File: src/rtl/lsu_pkg.sv
// Shared types and constants for the load/store unit and its store buffer.
package lsu_pkg;

   localparam int unsigned SbDepthDefault = 2;
   localparam logic [31:0] WordAlignMask  = 32'h0000_0003;

   typedef enum logic [1:0] {
      StIdle,
      StRdIssue,
      StRdWait
   } lsu_state_e;

   function automatic logic is_aligned(input logic [31:0] addr);
      return (addr & WordAlignMask) == 32'h0;
   endfunction

endpackage

File: src/rtl/load_store_unit_if.sv
// CPU request/response and Data_Memory signals of the load/store unit.
interface load_store_unit_if;

   logic        req_valid;
   logic        req_ready;
   logic        req_write;
   logic [31:0] req_addr;
   logic [31:0] req_wdata;
   logic        resp_valid;
   logic [31:0] resp_rdata;
   logic        resp_err;
   logic        MemWrite;
   logic        MemRead;
   logic [31:0] write_address;
   logic [31:0] read_address;
   logic [31:0] Write_data;
   logic [31:0] MemData_in;
   logic        mem_stall;
   logic        idle;

   modport slave (
      input  req_valid, req_write, req_addr, req_wdata, MemData_in, mem_stall,
      output req_ready, resp_valid, resp_rdata, resp_err, MemWrite, MemRead,
             write_address, read_address, Write_data, idle
   );

   modport master (
      output req_valid, req_write, req_addr, req_wdata, MemData_in, mem_stall,
      input  req_ready, resp_valid, resp_rdata, resp_err, MemWrite, MemRead,
             write_address, read_address, Write_data, idle
   );

endinterface

File: src/rtl/load_store_unit_store_buffer.sv
// Store FIFO with youngest-match load forwarding over the current contents.
module store_buffer
   import lsu_pkg::*;
#(
   parameter int unsigned Depth = SbDepthDefault
) (
   input  logic        clk_i,
   input  logic        rst_ni,
   input  logic        push_i,
   input  logic [31:0] push_addr_i,
   input  logic [31:0] push_data_i,
   input  logic        pop_i,
   input  logic [31:0] lookup_addr_i,
   output logic        empty_o,
   output logic        full_o,
   output logic [31:0] head_addr_o,
   output logic [31:0] head_data_o,
   output logic        hit_o,
   output logic [31:0] hit_data_o
);

   localparam int unsigned PtrW = $clog2(Depth);

   logic [Depth-1:0][31:0] addr_q, addr_d, data_q, data_d;
   logic [PtrW-1:0]        wr_ptr_q, wr_ptr_d, rd_ptr_q, rd_ptr_d;
   logic [PtrW:0]          count_q, count_d;
   logic [PtrW-1:0]        idx;

   always_comb begin
      addr_d   = addr_q;
      data_d   = data_q;
      wr_ptr_d = wr_ptr_q;
      rd_ptr_d = rd_ptr_q;
      if (push_i) begin
         addr_d[wr_ptr_q] = push_addr_i;
         data_d[wr_ptr_q] = push_data_i;
         wr_ptr_d         = wr_ptr_q + 1'b1;
      end
      if (pop_i) begin
         rd_ptr_d = rd_ptr_q + 1'b1;
      end
      count_d = count_q + {{PtrW{1'b0}}, push_i} - {{PtrW{1'b0}}, pop_i};
   end

   // Walk oldest to youngest so the last match wins.
   always_comb begin
      hit_o      = 1'b0;
      hit_data_o = '0;
      idx        = '0;
      for (int unsigned i = 0; i < Depth; i++) begin
         idx = rd_ptr_q + PtrW'(i);
         if (((PtrW + 1)'(i) < count_q) && (addr_q[idx] == lookup_addr_i)) begin
            hit_o      = 1'b1;
            hit_data_o = data_q[idx];
         end
      end
   end

   assign empty_o     = (count_q == '0);
   assign full_o      = (count_q == (PtrW + 1)'(Depth));
   assign head_addr_o = addr_q[rd_ptr_q];
   assign head_data_o = data_q[rd_ptr_q];

   always_ff @(posedge clk_i or negedge rst_ni) begin
      if (!rst_ni) begin
         addr_q   <= '0;
         data_q   <= '0;
         wr_ptr_q <= '0;
         rd_ptr_q <= '0;
         count_q  <= '0;
      end else begin
         addr_q   <= addr_d;
         data_q   <= data_d;
         wr_ptr_q <= wr_ptr_d;
         rd_ptr_q <= rd_ptr_d;
         count_q  <= count_d;
      end
   end

endmodule

File: src/rtl/load_store_unit.sv
// Load/store unit: buffered posted stores, forwarded or memory-read loads.
module load_store_unit
   import lsu_pkg::*;
#(
   parameter int unsigned SB_DEPTH = SbDepthDefault
) (
   input  logic              clk,
   input  logic              reset,
   load_store_unit_if.slave  bus
);

   lsu_state_e  state_q, state_d;
   logic        resp_valid_q, resp_valid_d;
   logic        resp_err_q, resp_err_d;
   logic [31:0] resp_rdata_q, resp_rdata_d;
   logic [31:0] ld_addr_q, ld_addr_d;

   logic        sb_empty, sb_full, sb_hit;
   logic [31:0] sb_head_addr, sb_head_data, sb_hit_data;
   logic        accept, aligned, push, mem_read, mem_write;

   store_buffer #(
      .Depth (SB_DEPTH)
   ) u_store_buffer (
      .clk_i         (clk),
      .rst_ni        (reset),
      .push_i        (push),
      .push_addr_i   (bus.req_addr),
      .push_data_i   (bus.req_wdata),
      .pop_i         (mem_write),
      .lookup_addr_i (bus.req_addr),
      .empty_o       (sb_empty),
      .full_o        (sb_full),
      .head_addr_o   (sb_head_addr),
      .head_data_o   (sb_head_data),
      .hit_o         (sb_hit),
      .hit_data_o    (sb_hit_data)
   );

   // reset gates ready so nothing is accepted while the unit is held in reset.
   always_comb begin
      bus.req_ready = reset && (state_q == StIdle) && !sb_full;
      accept        = bus.req_valid && bus.req_ready;
      aligned       = is_aligned(bus.req_addr);
      push          = accept && aligned && bus.req_write;
      mem_read      = (state_q == StRdIssue) && !bus.mem_stall;
      mem_write     = !sb_empty && !bus.mem_stall && !mem_read;
   end

   always_comb begin
      bus.MemRead       = mem_read;
      bus.read_address  = mem_read ? ld_addr_q : '0;
      bus.MemWrite      = mem_write;
      bus.write_address = mem_write ? sb_head_addr : '0;
      bus.Write_data    = mem_write ? sb_head_data : '0;
      bus.resp_valid    = resp_valid_q;
      bus.resp_rdata    = resp_rdata_q;
      bus.resp_err      = resp_err_q;
      bus.idle          = sb_empty && (state_q == StIdle);
   end

   always_comb begin
      state_d      = state_q;
      ld_addr_d    = ld_addr_q;
      resp_valid_d = 1'b0;
      resp_err_d   = 1'b0;
      resp_rdata_d = '0;
      unique case (state_q)
         StIdle: begin
            if (accept) begin
               if (!aligned) begin
                  resp_valid_d = 1'b1;
                  resp_err_d   = 1'b1;
               end else if (bus.req_write) begin
                  resp_valid_d = 1'b1;
               end else if (sb_hit) begin
                  resp_valid_d = 1'b1;
                  resp_rdata_d = sb_hit_data;
               end else begin
                  state_d   = StRdIssue;
                  ld_addr_d = bus.req_addr;
               end
            end
         end
         StRdIssue: begin
            if (mem_read) state_d = StRdWait;
         end
         StRdWait: begin
            state_d      = StIdle;
            resp_valid_d = 1'b1;
            resp_rdata_d = bus.MemData_in;
         end
         default: state_d = StIdle;
      endcase
   end

   always_ff @(posedge clk or negedge reset) begin
      if (!reset) begin
         state_q      <= StIdle;
         ld_addr_q    <= '0;
         resp_valid_q <= 1'b0;
         resp_err_q   <= 1'b0;
         resp_rdata_q <= '0;
      end else begin
         state_q      <= state_d;
         ld_addr_q    <= ld_addr_d;
         resp_valid_q <= resp_valid_d;
         resp_err_q   <= resp_err_d;
         resp_rdata_q <= resp_rdata_d;
      end
   end

endmodule

File: src/flat_wrapper.sv
// flat-port wrapper written by rule: the top's interface ports become plain ports
module load_store_unit_flat import lsu_pkg::*;
#(
   parameter int unsigned SB_DEPTH = SbDepthDefault
)
  (clk, reset, bus_req_valid, bus_req_write, bus_req_addr, bus_req_wdata, bus_MemData_in, bus_mem_stall, bus_req_ready, bus_resp_valid, bus_resp_rdata, bus_resp_err, bus_MemWrite, bus_MemRead, bus_write_address, bus_read_address, bus_Write_data, bus_idle);
  load_store_unit_if bus_i ();
  input  logic clk;
  input  logic reset;
  input wire logic [$bits(bus_i.req_valid)-1:0] bus_req_valid;
  input wire logic [$bits(bus_i.req_write)-1:0] bus_req_write;
  input wire logic [$bits(bus_i.req_addr)-1:0] bus_req_addr;
  input wire logic [$bits(bus_i.req_wdata)-1:0] bus_req_wdata;
  input wire logic [$bits(bus_i.MemData_in)-1:0] bus_MemData_in;
  input wire logic [$bits(bus_i.mem_stall)-1:0] bus_mem_stall;
  output wire logic [$bits(bus_i.req_ready)-1:0] bus_req_ready;
  output wire logic [$bits(bus_i.resp_valid)-1:0] bus_resp_valid;
  output wire logic [$bits(bus_i.resp_rdata)-1:0] bus_resp_rdata;
  output wire logic [$bits(bus_i.resp_err)-1:0] bus_resp_err;
  output wire logic [$bits(bus_i.MemWrite)-1:0] bus_MemWrite;
  output wire logic [$bits(bus_i.MemRead)-1:0] bus_MemRead;
  output wire logic [$bits(bus_i.write_address)-1:0] bus_write_address;
  output wire logic [$bits(bus_i.read_address)-1:0] bus_read_address;
  output wire logic [$bits(bus_i.Write_data)-1:0] bus_Write_data;
  output wire logic [$bits(bus_i.idle)-1:0] bus_idle;
  assign bus_i.req_valid = bus_req_valid;
  assign bus_i.req_write = bus_req_write;
  assign bus_i.req_addr = bus_req_addr;
  assign bus_i.req_wdata = bus_req_wdata;
  assign bus_i.MemData_in = bus_MemData_in;
  assign bus_i.mem_stall = bus_mem_stall;
  assign bus_req_ready = bus_i.req_ready;
  assign bus_resp_valid = bus_i.resp_valid;
  assign bus_resp_rdata = bus_i.resp_rdata;
  assign bus_resp_err = bus_i.resp_err;
  assign bus_MemWrite = bus_i.MemWrite;
  assign bus_MemRead = bus_i.MemRead;
  assign bus_write_address = bus_i.write_address;
  assign bus_read_address = bus_i.read_address;
  assign bus_Write_data = bus_i.Write_data;
  assign bus_idle = bus_i.idle;
  load_store_unit #(.SB_DEPTH(SB_DEPTH)) u_core (.clk(clk), .reset(reset), .bus(bus_i));
endmodule
File: config.mk
export PLATFORM = ihp-sg13g2
export DESIGN_NAME = load_store_unit_flat
export DESIGN_NICKNAME = d
export VERILOG_FILES = /design/src/rtl/lsu_pkg.sv /design/src/rtl/load_store_unit_if.sv /design/src/rtl/load_store_unit_store_buffer.sv /design/src/rtl/load_store_unit.sv /design/src/flat_wrapper.sv
export SDC_FILE = /design/constraint.sdc
export NUM_CORES = 1
export LEC_CHECK = 0
export ABC_AREA = 1
export BUFFER_PORTS_ARGS = -buffer_cell sg13g2_buf_2
export CORE_ASPECT_RATIO = 1.4
export CORE_MARGIN = 20
export CORE_UTILIZATION = 32
export DETAILED_ROUTE_END_ITERATION = 12
export PLACE_DENSITY = 0.47
export SLEW_MARGIN = 20
export SYNTH_ARGS = -nofsm -noshare
export SYNTH_HDL_FRONTEND = slang
export SYNTH_HIERARCHICAL = 1
export SYNTH_SLANG_ARGS = --single-unit
File: constraint.sdc
create_clock -name clk -period 5.6 [get_ports clk]
set_input_delay 0.28 -clock clk [delete_from_list [all_inputs] [get_ports clk]]
set_output_delay 0.28 -clock clk [all_outputs]
set_load 0.01 [all_outputs]
==> results of run 1 <==
## metrics by stage
stage	setup WS [ps]	power, mW	hold WS, ps	area, um2	instances
6_report	2220	6.25	118	26200	2035
5_1_grt	1810	6.60	47.0	26200	2035
4_1_cts	2160	6.29	82.7	26200	2035
3_5_place_dp	2170	4.47	270	24000	1978
3_3_place_gp	2270	4.46	271	24000	1978
2_1_floorplan	3820	3.94	253	21700	1678
## worst paths after layout
kind                                                 from  slack, ps  cells past startpoint                                to
setup / recovery           u_core/u_store_buffer/rd_ptr_q       2220                     22              u_core/ld_addr_q[27]
hold / removal                              bus_mem_stall        120                      2                 u_core/state_q[1]
setup reg to reg           u_core/u_store_buffer/rd_ptr_q       2220                     22              u_core/ld_addr_q[27]
hold reg to reg                       u_core/ld_addr_q[1]        270                      2               u_core/ld_addr_q[1]
max in group asynchronous                           reset       3860                      7  u_core/u_store_buffer/data_q[24]
min in group asynchronous                           reset        260                      1              u_core/ld_addr_q[27]
## sequential cells by signal, indices dropped and copies added (netlist names)
name and cells:
u_core/u_store_buffer/rd_ptr_q 1, u_core/ld_addr_q 32, u_core/bus.resp_rdata 32, u_core/u_store_buffer/data_q 64, u_core/bus.resp_err 1, u_core/state_q 2, u_core/bus.resp_valid 1, u_core/u_store_buffer/count_q 2
u_core/u_store_buffer/addr_q 64, u_core/u_store_buffer/wr_ptr_q 1
## cell usage in the layout, fill, tap and decap left out, types with 20 or more instances in the layout
master and n:
buf_16 49, nor2_1 153, nor2b_1 138, buf_1 169, nand2_1 512, buf_2 234, a21oi_1 48, nor3_1 31
inv_1 174, dfrbpq_1 200, xnor2_1 20, nand3_1 98, o21ai_1 182
## power by group
group	switching [mW]	internal, mW	total (mW)
Clock	0.529	1.27	1.80
Combinational	0.943	0.640	1.58
Sequential	0.227	2.63	2.86
Total	1.70	4.55	6.25
## cell families after synthesis
kind of cell           after synthesis  share of synthesized area
XOR/XNOR                            24                     0.0161
AO/OA/AOI/OAI                      230                     0.0963
multiplexers                         1                   0.000837
flip-flops                         200                      0.452
buffers and inverters              270                     0.0905
AND/OR/NAND/NOR                    953                      0.344
## per-layer routing
layer   vias to the layer above  global-route usage  share of wire
Metal2                     5252               0.216           0.56
Metal5                        -                   0              0
Metal1                     6084                   -              -
Metal3                      157               0.125           0.42
Metal4                        0             0.00181          0.023
## layout make-up
class                           count  area [um2]
Clock buffer                       49        2220
Inverter                          167         922
Fill cell                        4408       40100
Clock inverter                      8        43.5
Multi-Input combinational cell   1208        9910
Timing Repair Buffer              403        3350
Sequential cell                   200        9800
==> metrics.md, run 1 <==
| Metric | Value |
|---|---|
| Setup crit start kind | `flop` |
| Synth unique cells | `23` |
| Starting Density | `0.327` |
| Sequential area share after synthesis | `0.452` |
| Vias per cell | `5.65` |
| Most common library cells after synthesis | `512 x nand2_1, 200 x dfrbpq_1, 182 x o21ai_1` |
| Slowest-stage cell, CP | `nand3_1` |
| Largest area contributor in the netlist | `dfrbpq_1` |
| # rows | `80` |
| Post_cts resized | `0` |
| First drt pass iteration count | `4` |
| Antenna violations before repair | `0` |
| Cells along the critical path | `buf_1 > buf_1 > buf_1 > buf_1 > buf_1 > nand2_1 > nand2_1 > nor2b_1 > nor2_1 > nand2_1 > nor2_1 > nand2_1 > nor2_1 > nand3_1 > nand2b_1 > nor2_1 > nand2_2 > buf_1 > buf_1 > buf_1 > nor3_1 > nor2_1` |
| TNS Setup | `0 ps` |
| DRT Metal2 WL | `32.3 mm` |
| Cell Area, Synth | `21700 um2` |
| Ys flop type | `dfrbpq_1` |
| #FFs+latches synth | `200` |
| Maximum vdd drop | `2.24 mV` |
| Vias in the first global route | `11674` |
| # IOs | `235` |
| Post-CTS setup buffer count | `0` |
| CTS sink count | `200` |
| Most common cell in the netlist | `nand2_1` |
| Crit Path Max Fanout | `8` |
| Power per cell area | `238 nW/um2` |
| Gr ovfl total | `0` |
| Largest cells by area after synthesis | `dfrbpq_1 45%, nand2_1 17%, o21ai_1 7.6%, nor2b_1 5.8%, nor2_1 5.1%` |
| Top delay family on crit path | `buffers and inverters` |
| RSZ-0062 raised after global routing | `false` |
| Clock Tree Root | `buf_16` |
| Die Width | `260 um` |
| Clock transition at path regs | `20 ps` |
| Max Fclk | `295 MHz` |
| Area share of the largest cell type after synthesis | `0.452` |
| Post-route antenna net violation count | `0` |
| Max-fanout violation count | `1` |
| Slew headroom | `0.810` |
| Clock Skew | `20.8 ps` |
| DRC errors left | `0` |
| WL final | `57.6 mm` |
| Die Height | `348 um` |
| Routed wl Metal4 | `1.30 mm` |
| HPWL reported at the end of detailed placement | `48.1 mm` |
| Nets | `2130` |
| Final Util | `0.396` |
| Slew Viols, Final | `0` |
| Tap cells | `0` |
| Critical Path AT | `3550 ps` |
| GRT Total Usage | `0.0834` |
| Die ar. | `90400 um2` |
| Max stage delay on crit path | `350 ps` |
| # diodes | `0` |
| Slew @ Worst Pin | `477 ps` |
| Cells after Synth | `1678` |
| First-pass GRT wire length | `85.1 mm` |
| Metal3 routed WL | `24.1 mm` |
| Syn_area_per_cell | `12.9 um2` |
| Fin crit share | `0.604` |
| Drt first-iter violations | `604` |
| Final hold vios | `0` |
| Total number of H-tree levels | `5` |
| Setup violators final | `0` |
| Clk buf depth | `3` |
| Synth warn | `5` |
| WP data required | `5770 ps` |
| Crit path capture type | `flop` |
| Worst min path class | `input pin to flop` |
| WP buf/inv | `8` |
| Via count | `11493` |
| Maxcap violations | `0` |
| Synth-to-layout area growth | `21.1%` |
| Worst-skew pair later-pin latency | `310 ps` |
| Failing checks | `max-fanout violations` |
| Port-buffer cells | `234` |
| CTS tree | `built` |
| TritonCTS buffer count | `49` |
| DR WL/cell | `28.3 um` |
| Post-CTS Hold Fix Bufs | `0` |
| Core area | `66300 um2` |
| Largest net degree at the start of global routing | `17` |
| Routability cong. | `0.535` |
| Share of layout cells above drive strength 1 | `0.142` |
| Tmin final | `3380 ps` |
| CP most frequent cell | `buf_1` |
| Critical path type | `flop to flop` |
| Outcome | `finished with violations` |
| Syn nets | `1779` |
| Leak Pwr | `2610 nW` |
No activity file was read; power rests on OpenSTA's default activity.
==> run 2, diff against run 1 <==
Settings changed: ABC_AREA 1 to 0.
Clock period 5.6 ns to 3.13 ns, I/O delays scaled along.
==> metrics.md, run 2 <==
| Metric | Value |
|---|---|
| Outcome | `finished with violations (unchanged)` |
| Failing checks | `max-fanout violations (unchanged)` |
| Setup WS pre-CTS | `224 ps (was 2170 ps)` |
| Clock power frac | `0.291 (was 0.289)` |
| Die ar. | `86600 um2 (was 90400 um2)` |
| Gr ovfl total | `0 (unchanged)` |
| Synth warn | `5 (unchanged)` |
| Most frequent cells in the layout | `256 x buf_2, 251 x mux2_1, 200 x dfrbpq_1 (was 512 x nand2_1, 234 x buf_2, 200 x dfrbpq_1)` |
| Worst flop-to-flop path startpoint | `u_core/u_store_buffer/rd_ptr_q (unchanged)` |
| Syn nets | `1148 (was 1779)` |
| Worst reg2reg setup slack | `290 ps (was 2220 ps)` |
| Post-CTS setup buffer count | `0 (unchanged)` |
| Largest net degree at the start of global routing | `17 (unchanged)` |
| Synth-to-layout area growth | `24.2% (was 21.1%)` |
| #FFs+latches synth | `200 (unchanged)` |
| FF-to-FF path depth | `15 (was 22)` |
| Cell Area, Synth | `20600 um2 (was 21700 um2)` |
| Hold wc startpoint | `bus_req_wdata[31] (was bus_mem_stall)` |
| Worst setup margin | `293 ps (was 2220 ps)` |
| Slew headroom | `0.711 (was 0.810)` |
| Commonest non-fill, non-tap cell in the layout | `buf_2 (was nand2_1)` |
| Power per cell area | `428 nW/um2 (was 238 nW/um2)` |
| Clock Skew | `3.76 ps (was 20.8 ps)` |
| Clock transition at path regs | `20 ps (about the same)` |
| Non-filler instance count after layout | `1439 (was 2035)` |
| Maximum vdd drop | `3.82 mV (was 2.24 mV)` |
| Worst r2r dst | `u_core/bus.resp_rdata[3] (was u_core/ld_addr_q[27])` |
| Pint | `8.36 mW (was 4.55 mW)` |
| First drt pass iteration count | `4 (unchanged)` |
| Fin crit share | `0.906 (was 0.604)` |
| Share of layout cells above drive strength 1 | `0.220 (was 0.142)` |
| Maxcap violations | `0 (unchanged)` |
| Largest cells by area after synthesis | `dfrbpq_1 48%, mux2_1 22%, and2_1 4.5%, xnor2_1 4.4%, nand3_1 2.9% (was dfrbpq_1 45%, nand2_1 17%, o21ai_1 7.6%, nor2b_1 5.8%, nor2_1 5.1%)` |
| Total Power | `11.0 mW (was 6.25 mW)` |
| Worst Hold End | `u_core/u_store_buffer/data_q[31] (was u_core/state_q[1])` |
| Clk buf depth | `3 (unchanged)` |
| TNS Setup | `0 ps (unchanged)` |
| Worst min path class | `input pin to flop (unchanged)` |
| Total number of H-tree levels | `5 (unchanged)` |
| Vias per cell | `6.21 (was 5.65)` |
| RSZ-0062 raised after global routing | `false (unchanged)` |
| # diodes | `0 (unchanged)` |
| Area share of the largest cell type after synthesis | `0.476 (was 0.452)` |
| Slew @ Worst Pin | `725 ps (was 477 ps)` |
| Ys flop type | `dfrbpq_1 (unchanged)` |
| Hold path depth | `2 (unchanged)` |
| Most common library cells after synthesis | `251 x mux2_1, 200 x dfrbpq_1, 102 x and2_1 (was 512 x nand2_1, 200 x dfrbpq_1, 182 x o21ai_1)` |
| GRT Total Usage | `0.0789 (was 0.0834)` |
| Routability cong. | `0.532 (was 0.535)` |
| Critical path type | `flop to flop (unchanged)` |
| Crit path capture type | `flop (unchanged)` |
| # rows | `78 (was 80)` |
| Die Height | `340 um (was 348 um)` |
| HPWL reported at the end of detailed placement | `42.2 mm (was 48.1 mm)` |
| Synth unique cells | `32 (was 23)` |
| Core area | `63100 um2 (was 66300 um2)` |
| Final Util | `0.405 (was 0.396)` |
| DRC errors left | `0 (unchanged)` |
| Top Registers | `u_core/u_store_buffer/addr_q: 64 flops, u_core/u_store_buffer/data_q: 64 flops (unchanged)` |
| Cells after Synth | `1047 (was 1678)` |
| Reg power frac | `0.461 (was 0.458)` |
| DR WL/cell | `36.5 um (was 28.3 um)` |
| Tap cells | `0 (unchanged)` |
| Setup violators final | `0 (unchanged)` |
| Design area | `25600 um2 (was 26200 um2)` |
| WHS | `58.4 ps (was 118 ps)` |
| Via count | `8942 (was 11493)` |
| Most common cell in the netlist | `mux2_1 (was nand2_1)` |
| Syn_area_per_cell | `19.7 um2 (was 12.9 um2)` |
| Combinational share of power | `0.248 (was 0.253)` |
| Vias in the first global route | `9685 (was 11674)` |
| NetSw | `2.60 mW (was 1.70 mW)` |
| Slew Viols, Final | `0 (unchanged)` |
| Nets | `1534 (was 2130)` |
| Post-Place Cells | `1349 (was 1978)` |
| Final hold vios | `0 (unchanged)` |
| Crit Path Max Fanout | `8 (unchanged)` |
| Largest area contributor in the netlist | `dfrbpq_1 (unchanged)` |
| Tmin final | `2840 ps (was 3380 ps)` |
| Post-DP Area | `22800 um2 (was 24000 um2)` |
| # IOs | `235 (unchanged)` |
| Critical Path AT | `3000 ps (was 3550 ps)` |
| First-pass GRT wire length | `76.1 mm (was 85.1 mm)` |
| Starting Density | `0.326 (was 0.327)` |
| Max Fclk | `353 MHz (was 295 MHz)` |
| Drt first-iter violations | `325 (was 604)` |
| Port-buffer cells | `234 (unchanged)` |
| WP data required | `3290 ps (was 5770 ps)` |
| Post-route antenna net violation count | `0 (unchanged)` |
| CTS sink count | `200 (unchanged)` |
| Clock Tree Root | `buf_16 (unchanged)` |
| Leak Pwr | `2520 nW (was 2610 nW)` |
| Antenna violations before repair | `0 (unchanged)` |
| TritonCTS buffer count | `49 (unchanged)` |
| WL final | `52.5 mm (was 57.6 mm)` |
| Sequential area share after synthesis | `0.476 (was 0.452)` |
| Worst-skew pair later-pin latency | `300 ps (was 310 ps)` |
| Setup crit start kind | `flop (unchanged)` |
| Die Width | `254 um (was 260 um)` |
| Max-fanout violation count | `1 (unchanged)` |
| Sw Share | `0.237 (was 0.272)` |
| CTS tree | `built (unchanged)` |
-- run 2: cell count changes after synthesis, moves of 28 or more --
cell,previous run,this run
o21ai_1,182,34
nor3_1,31,3
nand2_1,512,69
and2_1,3,102
buf_1,64,34
a22oi_1,0,32
nor2_1,153,6
mux2_1,1,251
nand3_1,98,65
nor2b_1,138,9
xnor2_1,20,62
inv_1,166,3
-- run 2: how the worst max path moves through the flow --
stage | depth (start not counted) | endpoint | slack [ps] | startpoint
6_report | 15 | u_core/bus.resp_rdata[3] | 290 | u_core/u_store_buffer/rd_ptr_q
5_1_grt | 15 | u_core/bus.resp_rdata[30] | 40 | u_core/u_store_buffer/rd_ptr_q
4_1_cts | 15 | u_core/bus.resp_rdata[30] | 220 | u_core/u_store_buffer/rd_ptr_q
3_5_place_dp | 15 | u_core/bus.resp_rdata[24] | 220 | u_core/u_store_buffer/rd_ptr_q
3_3_place_gp | 15 | u_core/bus.resp_rdata[24] | 280 | u_core/u_store_buffer/rd_ptr_q
2_1_floorplan | 16 | u_core/bus.resp_rdata[10] | 1110 | u_core/u_store_buffer/rd_ptr_q
-- run 2: area by class of cell --
cell class              count  area (um2)
clock buffers              49        2220
clock inverters             8        43.5
fillers                  3884       37500
inverters                   3        16.3
multi-input cells         759        9680
flip-flops and latches    200        9800
repair buffers            420        3830
-- run 2: kinds of logic after synthesis --
group,share of synthesized area
xor+xnor,0.0486
flops,0.476
mux,0.225
simple gates,0.136
compound gates,0.0605
buf+inv,0.0545
-- run 2: power by group through the flow --
| stage | Combinational, mW | Sequential [mW] | Clock (mW) |
|---|---|---|---|
| after CTS | 2.76 | 5.06 | 3.22 |
| final | 2.72 | 5.05 | 3.19 |
| after floorplan | 2.08 | 4.91 | 0 |
| after global placement | 2.72 | 5.08 | 0 |
| after global routing | 2.98 | 5.14 | 3.33 |
| after detailed placement | 2.73 | 5.08 | 0 |
-- run 2: worst max-delay path, stage by stage (launching register included) --
cell and delay (ps):
dfrbpq_1 220, buf_2 150, buf_2 140, buf_2 160
mux2_1 200, xnor2_1 240, nand4_1 260, nor3_1 150
and4_1 270, buf_2 180, buf_2 140, buf_1 160
nand3_1 110, a22oi_1 110, nand2_1 110, o21ai_1 100
-- run 2: what timing repair did --
item,CTS,global route
setup endpoints to repair,0,6
gates resized for setup,0,1
hold buffers,33,0
hold endpoints to repair,33,0
-- run 2: layer usage --
layer | vias up | routed length, um | GRT usage
Metal1 | 4626 | - | -
Metal3 | 139 | 23100 | 0.122
Metal4 | 0 | 939 | 0.000497
Metal2 | 4177 | 28500 | 0.201
Metal5 | - | 0 | 0
==> run 3, diff against run 2 <==
Settings changed: BUFFER_PORTS_ARGS -buffer_cell sg13g2_buf_2 to -buffer_cell sg13g2_buf_4, CTS_BUF_LIST set to sg13g2_buf_16, CTS_CLUSTER_DIAMETER set to 80.
==> metrics.md, run 3 (synthesis gave the netlist of run 2 again) <==
| Metric | Value |
|---|---|
| Outcome | `finished with violations (unchanged)` |
| Failing checks | `max-fanout violations (unchanged)` |
| First-pass GRT wire length | `77.9 mm (was 76.1 mm)` |
| Post-route antenna net violation count | `0 (unchanged)` |
| Fin crit share | `0.917 (was 0.906)` |
| Max Fclk | `348 MHz (was 353 MHz)` |
| Port-buffer cells | `234 (unchanged)` |
| Final hold vios | `0 (unchanged)` |
| Tmin final | `2870 ps (was 2840 ps)` |
| Clk buf depth | `3 (unchanged)` |
| Maxcap violations | `0 (unchanged)` |
| WP data required | `3310 ps (was 3290 ps)` |
| Clock transition at path regs | `20 ps (about the same)` |
| Setup crit start kind | `flop (unchanged)` |
| Vias in the first global route | `9800 (was 9685)` |
| Die Width | `254 um (unchanged)` |
| Commonest non-fill, non-tap cell in the layout | `mux2_1 (was buf_2)` |
| First drt pass iteration count | `4 (unchanged)` |
| Synth-to-layout area growth | `30.3% (was 24.2%)` |
| DR WL/cell | `37.0 um (was 36.5 um)` |
| Hold path depth | `3 (was 2)` |
| Clock Skew | `6.80 ps (was 3.76 ps)` |
| RSZ-0062 raised after global routing | `false (unchanged)` |
| Setup violators final | `0 (unchanged)` |
| Slew headroom | `0.761 (was 0.711)` |
| Power per cell area | `415 nW/um2 (was 428 nW/um2)` |
| Worst min path class | `input pin to flop (unchanged)` |
| # diodes | `0 (unchanged)` |
| GRT Total Usage | `0.0812 (was 0.0789)` |
| Largest net degree at the start of global routing | `17 (unchanged)` |
| Critical Path AT | `3050 ps (was 3000 ps)` |
| Crit Path Max Fanout | `8 (unchanged)` |
| Antenna violations before repair | `0 (unchanged)` |
| Total number of H-tree levels | `5 (unchanged)` |
| CTS sink count | `200 (unchanged)` |
| Die ar. | `86600 um2 (unchanged)` |
| Gr ovfl total | `0 (unchanged)` |
| Most frequent cells in the layout | `251 x mux2_1, 237 x buf_4, 200 x dfrbpq_1 (was 256 x buf_2, 251 x mux2_1, 200 x dfrbpq_1)` |
| Tap cells | `0 (unchanged)` |
| CTS tree | `built (unchanged)` |
| Share of layout cells above drive strength 1 | `0.214 (was 0.220)` |
| Slew Viols, Final | `0 (unchanged)` |
| Post-DP Area | `24100 um2 (was 22800 um2)` |
| Max-fanout violation count | `1 (unchanged)` |
| Number of fill cells | `3768 (was 3884)` |
| Nets | `1531 (was 1534)` |
| Critical path type | `flop to flop (unchanged)` |
| Crit path capture type | `flop (unchanged)` |
| Maximum vdd drop | `5.41 mV (was 3.82 mV)` |
| Vias per cell | `6.20 (was 6.21)` |
| Post_cts resized | `0 (unchanged)` |
| # IOs | `235 (unchanged)` |
| Via count | `8901 (was 8942)` |
| Core area | `63100 um2 (unchanged)` |
| Final Util | `0.425 (was 0.405)` |
| Leak Pwr | `2480 nW (was 2520 nW)` |
| FF-to-FF path depth | `15 (unchanged)` |
| # rows | `78 (unchanged)` |
| Design area | `26800 um2 (was 25600 um2)` |
| Drt first-iter violations | `338 (was 325)` |
| HPWL reported at the end of detailed placement | `43.2 mm (was 42.2 mm)` |
| DRC errors left | `0 (unchanged)` |
| Clock Tree Root | `buf_16 (unchanged)` |
| Routability cong. | `0.531 (was 0.532)` |
| WL final | `53.1 mm (was 52.5 mm)` |
| Top Registers | `u_core/u_store_buffer/addr_q: 64 flops, u_core/u_store_buffer/data_q: 64 flops (unchanged)` |
| Worst-skew pair later-pin latency | `300 ps (about the same)` |
| TritonCTS buffer count | `49 (unchanged)` |
| Starting Density | `0.326 (unchanged)` |
| TNS Setup | `0 ps (unchanged)` |
| Die Height | `340 um (unchanged)` |
| Slew @ Worst Pin | `598 ps (was 725 ps)` |
## run 3: changes by cell type in the layout (fill, tap and decap cells not counted), sizes merged
cell,delta
dlygate4sd3,-2
buf,-1
## run 3: repair_timing
| action | CTS | global route |
|---|---|---|
| setup buffers | 0 | 0 |
| hold buffers | 31 | 0 |
| endpoints found under the hold margin | 31 | 0 |
## run 3: final cells by class
class                      count  area (um2)  share of cell area
clock buffer                  49        2220              0.0828
timing repair buffer         417        5080               0.189
clock inverter                 8        43.5             0.00162
multi-input combinational    759        9680               0.361
sequential                   200        9800               0.365
inverter                       3        16.3            0.000608
## run 3: worst max-delay path, cell delays in order, from the launching register on
cell	delay, ps
dfrbpq_1	300
buf_2	190
buf_1	170
mux2_1	200
xnor2_1	90
nand4_1	90
or4_1	130
nor3_2	40
and3_1	70
or2_1	120
nor4_2	150
nand4_1	510
buf_8	220
buf_4	90
buf_1	190
mux2_1	180
## run 3: metrics by stage
stage / hold WS [ps] / total power, mW / setup slack (ps) / std cells
6_report: 37.5 / 11.1 / 259 / 1436
4_1_cts: 0.956 / 11.2 / 193 / 1436
2_1_floorplan: 209 / 6.99 / 1110 / 1047
5_1_grt: 2.84 / 11.6 / 42.0 / 1436
3_3_place_gp: 268 / 7.96 / 404 / 1347
3_5_place_dp: 267 / 7.97 / 205 / 1348
## run 3: layer usage
| metal | part of all wire | up-vias | track usage | routed length, um |
|---|---|---|---|---|
| Metal5 | 0 | - | 0 | 0 |
| Metal4 | 0.018 | 0 | 0.0000994 | 978 |
| Metal3 | 0.44 | 115 | 0.127 | 23400 |
| Metal2 | 0.54 | 4157 | 0.206 | 28800 |
| Metal1 | - | 4629 | - | - |
## run 3: path summary, 6_finish.rpt
path,from,to,slack (ps)
min reg2reg,u_core/ld_addr_q[1],u_core/ld_addr_q[1],270
max reg2reg,u_core/u_store_buffer/rd_ptr_q,u_core/ld_addr_q[16],260
max,u_core/u_store_buffer/rd_ptr_q,u_core/ld_addr_q[16],260
min,bus_MemData_in[5],u_core/bus.resp_rdata[5],40
min in group asynchronous,reset,u_core/u_store_buffer/addr_q[61],310
max in group asynchronous,reset,u_core/bus.resp_rdata[4],1840
## run 3: where the power goes
| group | internal [mW] | total [mW] | switching [mW] |
|---|---|---|---|
| logic | 1.61 | 2.87 | 1.27 |
| registers | 4.61 | 5.05 | 0.441 |
| clock network | 2.28 | 3.22 | 0.940 |
| total | 8.50 | 11.1 | 2.65 |
